[src/rtl/tft_spi.sv]
// tft_spi: free-running, write-only 16-bit SPI master (mode 0) for the TFT
// display controller. Each frame loads the parallel word once, then shifts it
// out MSB-first. Frames run back-to-back with no handshake.
module tft_spi #(
  parameter int CLK_DIV = 2
) (
  input  logic        MasterCLK,
  input  logic        sys_rst_n,
  input  logic [15:0] data,
  output logic [15:0] OutputData,
  output logic        SPI_MOSI,
  output logic        SPI_CLK
);

  // div_cnt only has to reach CLK_DIV-1; keep at least one bit for CLK_DIV=1
  localparam int DIV_W = (CLK_DIV > 1) ? $clog2(CLK_DIV) : 1;

  localparam logic [0:0] ST_LOAD  = 1'b0;
  localparam logic [0:0] ST_SHIFT = 1'b1;

  logic [0:0]       state;
  logic [DIV_W-1:0] div_cnt;
  logic [3:0]       bit_cnt;
  logic [15:0]      shift_reg;
  logic             div_end;

  assign div_end = (div_cnt == DIV_W'(CLK_DIV - 1));

  // Frame sequencer: one LOAD cycle, then 16 SPI_CLK periods of shifting
  always_ff @(posedge MasterCLK or negedge sys_rst_n) begin
    if (!sys_rst_n) begin
      state      <= ST_LOAD;
      div_cnt    <= '0;
      bit_cnt    <= '0;
      shift_reg  <= '0;
      OutputData <= '0;
      SPI_MOSI   <= 1'b0;
      SPI_CLK    <= 1'b0;
    end else begin
      case (state)
        ST_LOAD: begin
          // data is sampled here only; MSB goes out immediately so it has the
          // whole low phase to settle before the first rising edge
          shift_reg  <= data;
          OutputData <= data;
          SPI_MOSI   <= data[15];
          SPI_CLK    <= 1'b0;
          div_cnt    <= '0;
          bit_cnt    <= '0;
          state      <= ST_SHIFT;
        end
        ST_SHIFT: begin
          if (div_end) begin
            div_cnt <= '0;
            SPI_CLK <= ~SPI_CLK;
            // MOSI only moves on the high->low transition (CPHA=0)
            if (SPI_CLK) begin
              if (bit_cnt == 4'd15) begin
                state <= ST_LOAD;
              end else begin
                shift_reg <= shift_reg << 1;
                SPI_MOSI  <= shift_reg[14];
                bit_cnt   <= bit_cnt + 4'd1;
              end
            end
          end else begin
            div_cnt <= div_cnt + 1'b1;
          end
        end
        default: state <= ST_LOAD;
      endcase
    end
  end

endmodule

[config.mk]
export PLATFORM = asap7
export DESIGN_NAME = tft_spi
export DESIGN_NICKNAME = d
export VERILOG_FILES = /design/src/rtl/tft_spi.sv
export SDC_FILE = /design/constraint.sdc
export NUM_CORES = 1
export LEC_CHECK = 0
export ABC_CLOCK_PERIOD_IN_PS = 475
export BUFFER_PORTS_ARGS = -buffer_cell BUFx2_ASAP7_75t_R
export CAP_MARGIN = 20
export CORE_MARGIN = 2.5
export CORE_UTILIZATION = 37
export CORNER = WC
export DETAILED_ROUTE_END_ITERATION = 6
export GPL_TIMING_DRIVEN = 1
export SLEW_MARGIN = 0
export SYNTH_ARGS = -nofsm -noshare
export SYNTH_HDL_FRONTEND = slang
export SYNTH_SLANG_ARGS = --single-unit
[constraint.sdc]
# times in ps, capacitances in fF
create_clock -name MasterCLK -period 475 [get_ports MasterCLK]
set_input_delay 47.5 -clock MasterCLK [delete_from_list [all_inputs] [get_ports MasterCLK]]
set_output_delay 47.5 -clock MasterCLK [all_outputs]
set_load 1 [all_outputs]
==> summary.json, run 1 <==
{
  "pwr": {
    "static-leakage-power_nw": 322,
    "combinational_fraction_of_design_power_pct": 11.7,
    "irDropWorstVdd_uv": 1020,
    "switchingPower_mw": 0.0324,
    "clock_power_share_pct": 33.9,
    "p_sw_share_pct": 31.6,
    "power.density_mw_per_mm2": 3050,
    "internal_power_mw": 0.0700,
    "power.share.sequential_pct": 54.4
  },
  "sta": {
    "slew_viol_final": 0,
    "tightestPinTransition_ps": 225,
    "max_slew_margin_pct": 29.8,
    "timing.hold.ws_ps": -1.05,
    "grt_setup_unrepaired": "no",
    "finalWorstSetupSlack_ps": 84.6,
    "timing.final.crit_share_pct": 82.2,
    "skew_ps": 7.61,
    "setup_viol_count_final": 0,
    "timing.final.hold_violations": 3,
    "min_period_ps": 390,
    "achievable-frequency_ghz": 2.56,
    "fin_tns_setup_ps": 0
  },
  "yosys": {
    "post-synth-top-area-fraction_pct": 55.1,
    "synth.largest_area_cell": "DFFASRHQNx1_ASAP7_75t_R",
    "synth_top_flop_cell": "DFFASRHQNx1_ASAP7_75t_R",
    "syn_inst": 162,
    "synthMostInstantiatedCell": "DFFASRHQNx1_ASAP7_75t_R",
    "synth_area_sq_um": 26.8,
    "synth_commonest_cells": "DFFASRHQNx1_ASAP7_75t_R (39), INVx1_ASAP7_75t_R (24), OAI21x1_ASAP7_75t_R (19), NAND2x1_ASAP7_75t_R (16), OA21x2_ASAP7_75t_R (14)",
    "largest_cells_by_area_after_synthesis": "DFFASRHQNx1_ASAP7_75t_R (55%), OAI21x1_ASAP7_75t_R (8.3%), OAI22x1_ASAP7_75t_R (7.1%), OA21x2_ASAP7_75t_R (5.3%), NAND2x1_ASAP7_75t_R (5.2%)",
    "postSynthRegisterBits": 39,
    "synth_sequential_area_ratio_pct": 55.1,
    "yosysUniqueCellTypes": 22,
    "ys_async_sr_fraction_pct": 100,
    "syn-mean-instance-area_sq_um": 0.166,
    "synth.yosys.warnings": 1
  },
  "place": {
    "globalplace.congestion": 0.505,
    "postPlaceCellArea_sq_um": 32.0,
    "numPortBuffers": 35,
    "detailedPlacementHpwl_microns": 364,
    "dp_worst_setup_slack_ps": 90.7
  },
  "critical_path": {
    "launching_element_type_of_the_critical_path": "register",
    "cp_max_fo": 15,
    "criticalPathCategory": "reg2reg",
    "critical_path.top_delay_family": "flip-flops",
    "critical_path_arrival_ps": 437,
    "cp-end-kind": "register",
    "critPathSlowestCell": "DFFASRHQNx1_ASAP7_75t_R",
    "cp_data_required_time_ps": 522,
    "buffers_inverters_on_critical_path": 0,
    "critical_path.max_stage_delay_ps": 131,
    "timing.critical_path.cells": "OR5x1 -> OA21x2 -> OAI22x1"
  },
  "floorplan": {
    "chipWidth_microns": 13.5,
    "core.rowCount": 30,
    "design.die.area_sq_um": 183,
    "initial_core_util_pct": 39.1,
    "floorplan.core_area_sq_um": 68.7,
    "ioPinCount": 36,
    "die_h_microns": 13.5
  },
  "finish": {
    "largest_register_ffs": 16,
    "area_growth_syn_to_layout_pct": 25.4,
    "post-route-util_pct": 49.0,
    "final_net_count": 270,
    "n_antenna_cell": 0,
    "final_design_area_no_fill_sq_um": 33.7,
    "drive_above_1_share_pct": 32.5
  },
  "routing": {
    "finalWirelength_microns": 496,
    "drtAntennaViolNets": 0,
    "route.detailed.drc": 0,
    "routed_via_density": 5.57,
    "vias": 1737,
    "post_drt_wl_per_cell_microns": 1.59,
    "first_pass_iters": 3,
    "drt_first_iter_violations": 45
  },
  "clock_network": {
    "worstSkewPairLatency_ps": 79,
    "h_tree_levels": 2,
    "cts_resized": 0,
    "cts_tree": "built",
    "cts_setup_buffers": 0,
    "clock_sink_count": 39,
    "clk_root_buffer_cell": "BUFx2_ASAP7_75t_R",
    "clock_path_buffers": 2,
    "cts_made_buffers": 5,
    "cts_hold_buffers": 15,
    "clkSlewWorstSetupHoldPaths_ps": 56
  },
  "hold_path": {
    "timing.hold.worst.class": "in2async"
  },
  "global_routing": {
    "overflow": 0,
    "grt.total_usage_pct": 3.47,
    "grt_max_degree": 37,
    "grt_first_pass_wirelength_microns": 826,
    "first_global_vias": 1612
  },
  "outcome": {
    "status": "complete, but fails checks",
    "violations": "negative hold slack"
  },
  "run": {
    "max_cap_viol_count": 0
  }
}
## worst paths after layout
| path | to | slack, ps | startpoint | depth (start not counted) |
|---|---|---|---|---|
| max in group asynchronous | state$_DFF_PN0_ | 333 | sys_rst_n | 2 |
| setup / recovery | shift_reg[3]$_DFFE_PN0P_ | 85 | bit_cnt[0]$_DFFE_PN0P_ | 3 |
| hold reg to reg | OutputData[15]$_DFFE_PN0N_ | 80 | OutputData[15]$_DFFE_PN0N_ | 1 |
| setup reg to reg | shift_reg[3]$_DFFE_PN0P_ | 85 | bit_cnt[0]$_DFFE_PN0P_ | 3 |
| min in group MasterCLK | OutputData[9]$_DFFE_PN0N_ | 11 | data[9] | 4 |
| hold / removal | OutputData[15]$_DFFE_PN0N_ | -1 | sys_rst_n | 1 |
## stage by stage
step / std cells / power, mW
after floorplan: 200 / 0.0621
after global placement: 290 / 0.0682
after detailed placement: 290 / 0.0683
after CTS: 312 / 0.104
after global routing: 312 / 0.107
final: 312 / 0.103
## power by group through the flow
stage | combinational (mW) | clock [mW] | sequential [mW]
after global routing | 0.0132 | 0.0380 | 0.0561
after floorplan | 0.00473 | 0 | 0.0574
after CTS | 0.0123 | 0.0357 | 0.0559
after global placement | 0.0106 | 0 | 0.0576
after detailed placement | 0.0107 | 0 | 0.0576
final | 0.0121 | 0.0348 | 0.0559
## final cells by class
class	instances	area [sq um]
fill	384	35.0
tap	60	1.75
sequential	39	14.8
multi-input combinational	88	9.80
clock buffer	5	0.365
clock inverter	2	0.160
tie	39	1.71
timing repair buffer	55	4.04
inverter	24	1.05
## worst reg2reg max path: cells and delay by family (launching register included)
family	cells	stage delay, ps
DFF	1	131
AOI/OAI and AO/OA	2	124
and+or+nand+nor	1	104
## cells in the final DEF, fill, tap and decap left out
cell	instances
AOI21x1_ASAP7_75t_R	2
AO21x1_ASAP7_75t_R	4
TIEHIx1_ASAP7_75t_R	39
BUFx3_ASAP7_75t_R	2
BUFx2_ASAP7_75t_R	58
DFFASRHQNx1_ASAP7_75t_R	39
INVx4_ASAP7_75t_R	1
AND2x2_ASAP7_75t_R	2
INVx3_ASAP7_75t_R	1
OAI22x1_ASAP7_75t_R	13
OAI21x1_ASAP7_75t_R	19
NOR3x1_ASAP7_75t_R	2
OR4x1_ASAP7_75t_R	2
AO22x1_ASAP7_75t_R	2
OR2x2_ASAP7_75t_R	1
OA22x2_ASAP7_75t_R	1
NAND2x1_ASAP7_75t_R	16
OA21x2_ASAP7_75t_R	14
OR5x1_ASAP7_75t_R	2
INVx1_ASAP7_75t_R	24
XOR2x2_ASAP7_75t_R	2
NOR2x1_ASAP7_75t_R	2
OR3x1_ASAP7_75t_R	4
## cells by family after synthesis
group,count (synthesis),synth area share [%]
buffers and inverters,34,8.26
AOI/OAI and AO/OA,55,24.3
and+or+nand+nor,31,11.0
xor gates and xnor gates,2,1.20
other,1,0.163
DFF,39,55.1
## per-layer routing
metal  GRT usage (%)  part of all wire (%)  routed length (microns)
M2              8.20                    43                      213
M6                 0                     0                        0
M7                 0                     0                        0
M4              2.10                    12                       61
M5              1.20                   3.8                       19
M3              5.67                    41                      202
No activity file was read; power rests on OpenSTA's default activity.
==> inputs of run 2 (changes only) <==
ABC_CLOCK_PERIOD_IN_PS = 330   (was 475)
clock period = 330 ps   (was 475 ps; I/O delays follow)
==> run 2 against run 1 <==
The run ends with negative setup slack unresolved. Via count up 5.0%. Sequential share of layout area decreased by 2.7 points. Sequential power grew 44%. Wire length up 5.6%. Register-to-register slack worse by 87 ps. Highest routed layer unchanged.
==> summary.json, run 2 (same netlist as run 1, synthesis figures left out) <==
{
  "sta": {
    "timing.final.crit_share_pct": 101,
    "achievable-frequency_ghz": 3.01,
    "finalWorstSetupSlack_ps": -2.16,
    "slew_viol_final": 0,
    "fin_tns_setup_ps": -10.3,
    "setup_viol_count_final": 7,
    "grt_setup_unrepaired": "yes",
    "max_slew_margin_pct": 16.9,
    "tightestPinTransition_ps": 266,
    "timing.final.hold_violations": 0,
    "min_period_ps": 332,
    "skew_ps": 7.21
  },
  "finish": {
    "n_fill_cell": 393,
    "seqCellArea_sq_um": 14.8,
    "drive_above_1_share_pct": 38.7,
    "area_growth_syn_to_layout_pct": 33.6,
    "final_cell_mix": "BUFx2_ASAP7_75t_R (71), DFFASRHQNx1_ASAP7_75t_R (39), TIEHIx1_ASAP7_75t_R (39)",
    "n_antenna_cell": 0,
    "largest_register_ffs": 16,
    "final_net_count": 292,
    "final_design_area_no_fill_sq_um": 35.9,
    "multiInputGateArea_sq_um": 9.87,
    "mostFrequentLayoutCell": "BUFx2_ASAP7_75t_R"
  },
  "floorplan": {
    "core.rowCount": 30,
    "die_h_microns": 13.5,
    "ioPinCount": 36,
    "chipWidth_microns": 13.5,
    "floorplan.core_area_sq_um": 68.7,
    "design.die.area_sq_um": 183,
    "initial_core_util_pct": 39.1
  },
  "routing": {
    "detailroute.wirelength.m4_microns": 59,
    "drtAntennaViolNets": 0,
    "finalWirelength_microns": 524,
    "route.detailed.drc": 0,
    "first_pass_iters": 4,
    "vias": 1823,
    "m3WireLength_microns": 229,
    "wire_length_the_detailed_router_placed_on_m2_microns": 219,
    "post_drt_wl_per_cell_microns": 1.57,
    "routed_via_density": 5.46,
    "drt_first_iter_violations": 42
  },
  "critical_path": {
    "cp-end-kind": "register",
    "cp_data_required_time_ps": 377,
    "critical_path.max_stage_delay_ps": 126,
    "buffers_inverters_on_critical_path": 1,
    "launching_element_type_of_the_critical_path": "register",
    "critical_path.top_delay_family": "flip-flops",
    "critPathSlowestCell": "DFFASRHQNx1_ASAP7_75t_R",
    "critical_path_arrival_ps": 379,
    "cp_max_fo": 10,
    "criticalPathCategory": "reg2reg",
    "timing.critical_path.cells": "OR5x1 -> OA21x2 -> BUFx6f -> OAI22x1"
  },
  "place": {
    "postPlaceCellArea_sq_um": 33.5,
    "globalplace.congestion": 0.523,
    "detailedPlacementHpwl_microns": 389,
    "numPortBuffers": 35,
    "dp_worst_setup_slack_ps": -9.01
  },
  "clock_network": {
    "h_tree_levels": 2,
    "cts_made_buffers": 5,
    "clk_root_buffer_cell": "BUFx2_ASAP7_75t_R",
    "clock_path_buffers": 2,
    "cts_tree": "built",
    "clkSlewWorstSetupHoldPaths_ps": 54,
    "worstSkewPairLatency_ps": 78,
    "clock_sink_count": 39
  },
  "run": {
    "max_cap_viol_count": 0
  },
  "pwr": {
    "total_power_mw": 0.162,
    "irDropWorstVdd_uv": 1210,
    "static-leakage-power_nw": 387,
    "power.density_mw_per_mm2": 4500
  },
  "global_routing": {
    "grt.total_usage_pct": 3.68,
    "grt_first_pass_wirelength_microns": 879,
    "grt_max_degree": 40,
    "overflow": 0,
    "first_global_vias": 1750
  },
  "hold_path": {
    "timing.hold.worst.class": "in2reg"
  },
  "outcome": {
    "status": "complete, but fails checks",
    "violations": "negative setup slack"
  }
}
## run 2: layer usage
layer  up-vias  track usage, %  part of all wire, %
M7           -               0                    0
M4          19            2.25                   11
M2        1017            8.24                   42
M3          66            6.52                   44
M6           0               0                    0
M5           0            1.09                  3.1
M1         721               -                    -
## run 2: path summary, 6_finish.rpt
kind / start / to / slack, ps / depth (start not counted)
min in group asynchronous: sys_rst_n / OutputData[7]$_DFFE_PN0N_ / 18 / 2
worst min-delay path: data[15] / OutputData[15]$_DFFE_PN0N_ / 4 / 4
worst max register to register: state$_DFF_PN0_ / shift_reg[3]$_DFFE_PN0P_ / -2 / 4
max in group asynchronous: sys_rst_n / SPI_CLK$_DFFE_PN0P_ / 242 / 2
worst min register to register: shift_reg[7]$_DFFE_PN0P_ / shift_reg[7]$_DFFE_PN0P_ / 79 / 1
worst max-delay path: state$_DFF_PN0_ / shift_reg[3]$_DFFE_PN0P_ / -2 / 4
## run 2: layout make-up
cell class | instances | share of cell area (%)
tap | 60 | 4.88
inverter | 24 | 2.93
multi-input combinational | 88 | 27.5
timing repair buffer | 77 | 16.6
sequential | 39 | 41.2
clock buffer | 7 | 2.07
tie | 39 | 4.76
## run 2: power by group
part,internal [mW],switching [mW]
clock,0.0300,0.0334
sequential,0.0782,0.00212
combinational,0.00835,0.00905
## run 2: repair_timing
item,in CTS,in global routing
setup buffers,1,0
endpoints found under the setup margin,17,18
pin swaps,2,3
hold buffers,15,3
resized for setup,6,3
gates cloned,0,1
hold endpoints to repair,18,5
## run 2: per-stage QoR
stage	std cells	util [%]	hold WS (ps)
finish	334	52.2	3.55
global route	334	52.2	1.65
CTS	330	51.7	0.473
detailed placement	307	48.7	72.8
global placement	307	48.7	72.4
floorplan	200	-	4.75
## run 2: worst min-delay path, stage by stage
cell and delay, ps:
BUFx2_ASAP7_75t_R 23, BUFx2_ASAP7_75t_R 27, NAND2x1_ASAP7_75t_R 19, OAI21x1_ASAP7_75t_R 13
==> inputs of run 3 (changes only) <==
--- a/config.mk
+++ b/config.mk
@@ -12,4 +12,5 @@
 export CORE_UTILIZATION = 37
 export CORNER = WC
+export CTS_BUF_LIST = BUFx4_ASAP7_75t_R
 export DETAILED_ROUTE_END_ITERATION = 6
 export GPL_TIMING_DRIVEN = 1
==> constraint.sdc (replaced) <==
# times in ps, capacitances in fF
create_clock -name MasterCLK -period 330 [get_ports MasterCLK]
set_input_delay 16.5 -clock MasterCLK [delete_from_list [all_inputs] [get_ports MasterCLK]]
set_output_delay 16.5 -clock MasterCLK [all_outputs]
set_load 1 [all_outputs]
==> run 3 against run 2 <==
The flow now finishes without violations. Core utilization grew 1.5 points. Flip-flop and latch count is the same. Maximum frequency grew 3.1%. Clock power fell by 9.6%. Register-to-register slack better by 10 ps. Critical path type unchanged.
==> summary.json, run 3 (same netlist as run 1, synthesis figures left out) <==
{
  "clock_network": {
    "clkSlewWorstSetupHoldPaths_ps": 36,
    "clock_path_buffers": 2,
    "clk_root_buffer_cell": "BUFx4_ASAP7_75t_R",
    "worstSkewPairLatency_ps": 80,
    "h_tree_levels": 2,
    "cts_made_buffers": 5,
    "clock_sink_count": 39,
    "cts_tree": "built"
  },
  "routing": {
    "finalWirelength_microns": 539,
    "first_pass_iters": 3,
    "drtAntennaViolNets": 0,
    "vias": 1887,
    "routed_via_density": 5.49,
    "route.detailed.drc": 0,
    "drt_first_iter_violations": 53,
    "post_drt_wl_per_cell_microns": 1.57
  },
  "hold_path": {
    "timing.hold.worst.class": "in2async"
  },
  "floorplan": {
    "initial_core_util_pct": 39.1,
    "design.die.area_sq_um": 183,
    "die_h_microns": 13.5,
    "chipWidth_microns": 13.5,
    "core.rowCount": 30,
    "ioPinCount": 36,
    "floorplan.core_area_sq_um": 68.7
  },
  "critical_path": {
    "rrSetupSlack_ps": 8,
    "launching_element_type_of_the_critical_path": "register",
    "path_common_cell": "BUFx3_ASAP7_75t_R",
    "worstReg2RegEnd": "shift_reg[3]$_DFFE_PN0P_",
    "cp_data_required_time_ps": 404,
    "cp_max_fo": 5,
    "cp-end-kind": "register",
    "criticalPathCategory": "reg2reg",
    "rr_startpoint": "state$_DFF_PN0_",
    "critical_path_arrival_ps": 396,
    "timing.critical_path.cells": "BUFx3 -> OR4x1 -> NOR2x2 -> BUFx3 -> OAI22x1",
    "reg2reg_depth": 5,
    "critical_path.max_stage_delay_ps": 114,
    "critPathSlowestCell": "DFFASRHQNx1_ASAP7_75t_R"
  },
  "outcome": {
    "status": "finished clean"
  },
  "place": {
    "dp_cells": 307,
    "numPortBuffers": 35,
    "detailedPlacementHpwl_microns": 389,
    "dp_worst_setup_slack_ps": -9.01,
    "globalplace.congestion": 0.523
  },
  "finish": {
    "mostFrequentLayoutCell": "BUFx2_ASAP7_75t_R",
    "multiInputGateArea_sq_um": 9.93,
    "area_growth_syn_to_layout_pct": 37.4,
    "drive_above_1_share_pct": 41.2,
    "seqCellArea_sq_um": 14.8,
    "n_fill_cell": 391,
    "post-route-util_pct": 53.7,
    "largest_register_ffs": 16,
    "final_cell_mix": "BUFx2_ASAP7_75t_R (73), DFFASRHQNx1_ASAP7_75t_R (39), TIEHIx1_ASAP7_75t_R (39)",
    "n_antenna_cell": 0,
    "final_net_count": 302,
    "stdcell_count": 344
  },
  "sta": {
    "slew_viol_final": 0,
    "setup_viol_count_final": 0,
    "achievable-frequency_ghz": 3.10,
    "max_slew_margin_pct": 17.3,
    "timing.final.crit_share_pct": 97.6,
    "grt_setup_unrepaired": "yes",
    "skew_ps": 4.47,
    "finalWorstSetupSlack_ps": 7.80,
    "tightestPinTransition_ps": 265,
    "min_period_ps": 322,
    "timing.final.hold_violations": 0,
    "fin_tns_setup_ps": 0
  },
  "global_routing": {
    "overflow": 0,
    "grt_max_degree": 40,
    "grt_first_pass_wirelength_microns": 879,
    "first_global_vias": 1759,
    "grt.total_usage_pct": 3.67
  },
  "pwr": {
    "static-leakage-power_nw": 422,
    "irDropWorstVdd_uv": 1630,
    "power.density_mw_per_mm2": 4250
  },
  "run": {
    "max_cap_viol_count": 0
  }
}
run 3: worst max-delay path by stage:
stage / startpoint / end / slack, ps
after floorplan: bit_cnt[0]$_DFFE_PN0P_ / SPI_MOSI$_DFFE_PN0P_ / -36
after global placement: state$_DFF_PN0_ / shift_reg[9]$_DFFE_PN0P_ / -0.05
after detailed placement: state$_DFF_PN0_ / shift_reg[9]$_DFFE_PN0P_ / -9
after CTS: state$_DFF_PN0_ / shift_reg[9]$_DFFE_PN0P_ / -0.2
after global routing: state$_DFF_PN0_ / shift_reg[12]$_DFFE_PN0P_ / -4
final: state$_DFF_PN0_ / shift_reg[3]$_DFFE_PN0P_ / 8
run 3: through the flow:
step	power, mW	hold slack, ps	area (sq um)
after floorplan	0.0893	-11.7	28.5
after global placement	0.0980	55.9	33.5
after detailed placement	0.0981	56.3	33.5
after CTS	0.158	11.6	35.9
after global routing	0.163	11.5	36.9
final	0.157	4.70	36.9
run 3: area by class of cell:
class | count | share of cell area [%]
clock buffers | 5 | 1.38
clock inverters | 2 | 0.316
inverters | 24 | 2.85
multi-input cells | 88 | 26.9
flip-flops and latches | 39 | 40.1
well taps | 60 | 4.74
tie cells | 39 | 4.62
repair buffers | 87 | 19.1
run 3: critical path: cells and delay by family, from the launching register on:
kind | cells | cell delay [ps]
flip-flops | 1 | 114
AO/OA/AOI/OAI | 1 | 19
AND/OR/NAND/NOR | 2 | 95
buffers and inverters | 2 | 87
run 3: repair_timing:
item / 4_1_cts / 5_1_grt
gates cloned: 0 / 2
gates resized for setup: 4 / 13
setup endpoints to repair: 14 / 16
setup buffers: 0 / 4
hold buffers: 24 / 0
pin swaps: 1 / 1
hold endpoints to repair: 71 / 0
run 3: power by group:
part / switching, mW / total [mW] / internal, mW
Sequential: 0.00212 / 0.0808 / 0.0785
Clock: 0.0346 / 0.0573 / 0.0227
Combinational: 0.00933 / 0.0187 / 0.00905
run 3: per-layer routing:
metal / vias up / routed length [microns] / part of all wire (%) / global-route usage, %
M7: - / 0 / 0 / 0
M6: 0 / 0 / 0 / 0
M5: 0 / 15 / 2.8 / 0.958
M4: 18 / 59 / 11 / 2.21
M3: 67 / 240 / 45 / 6.49
M2: 1061 / 224 / 42 / 8.38
M1: 741 / - / - / -
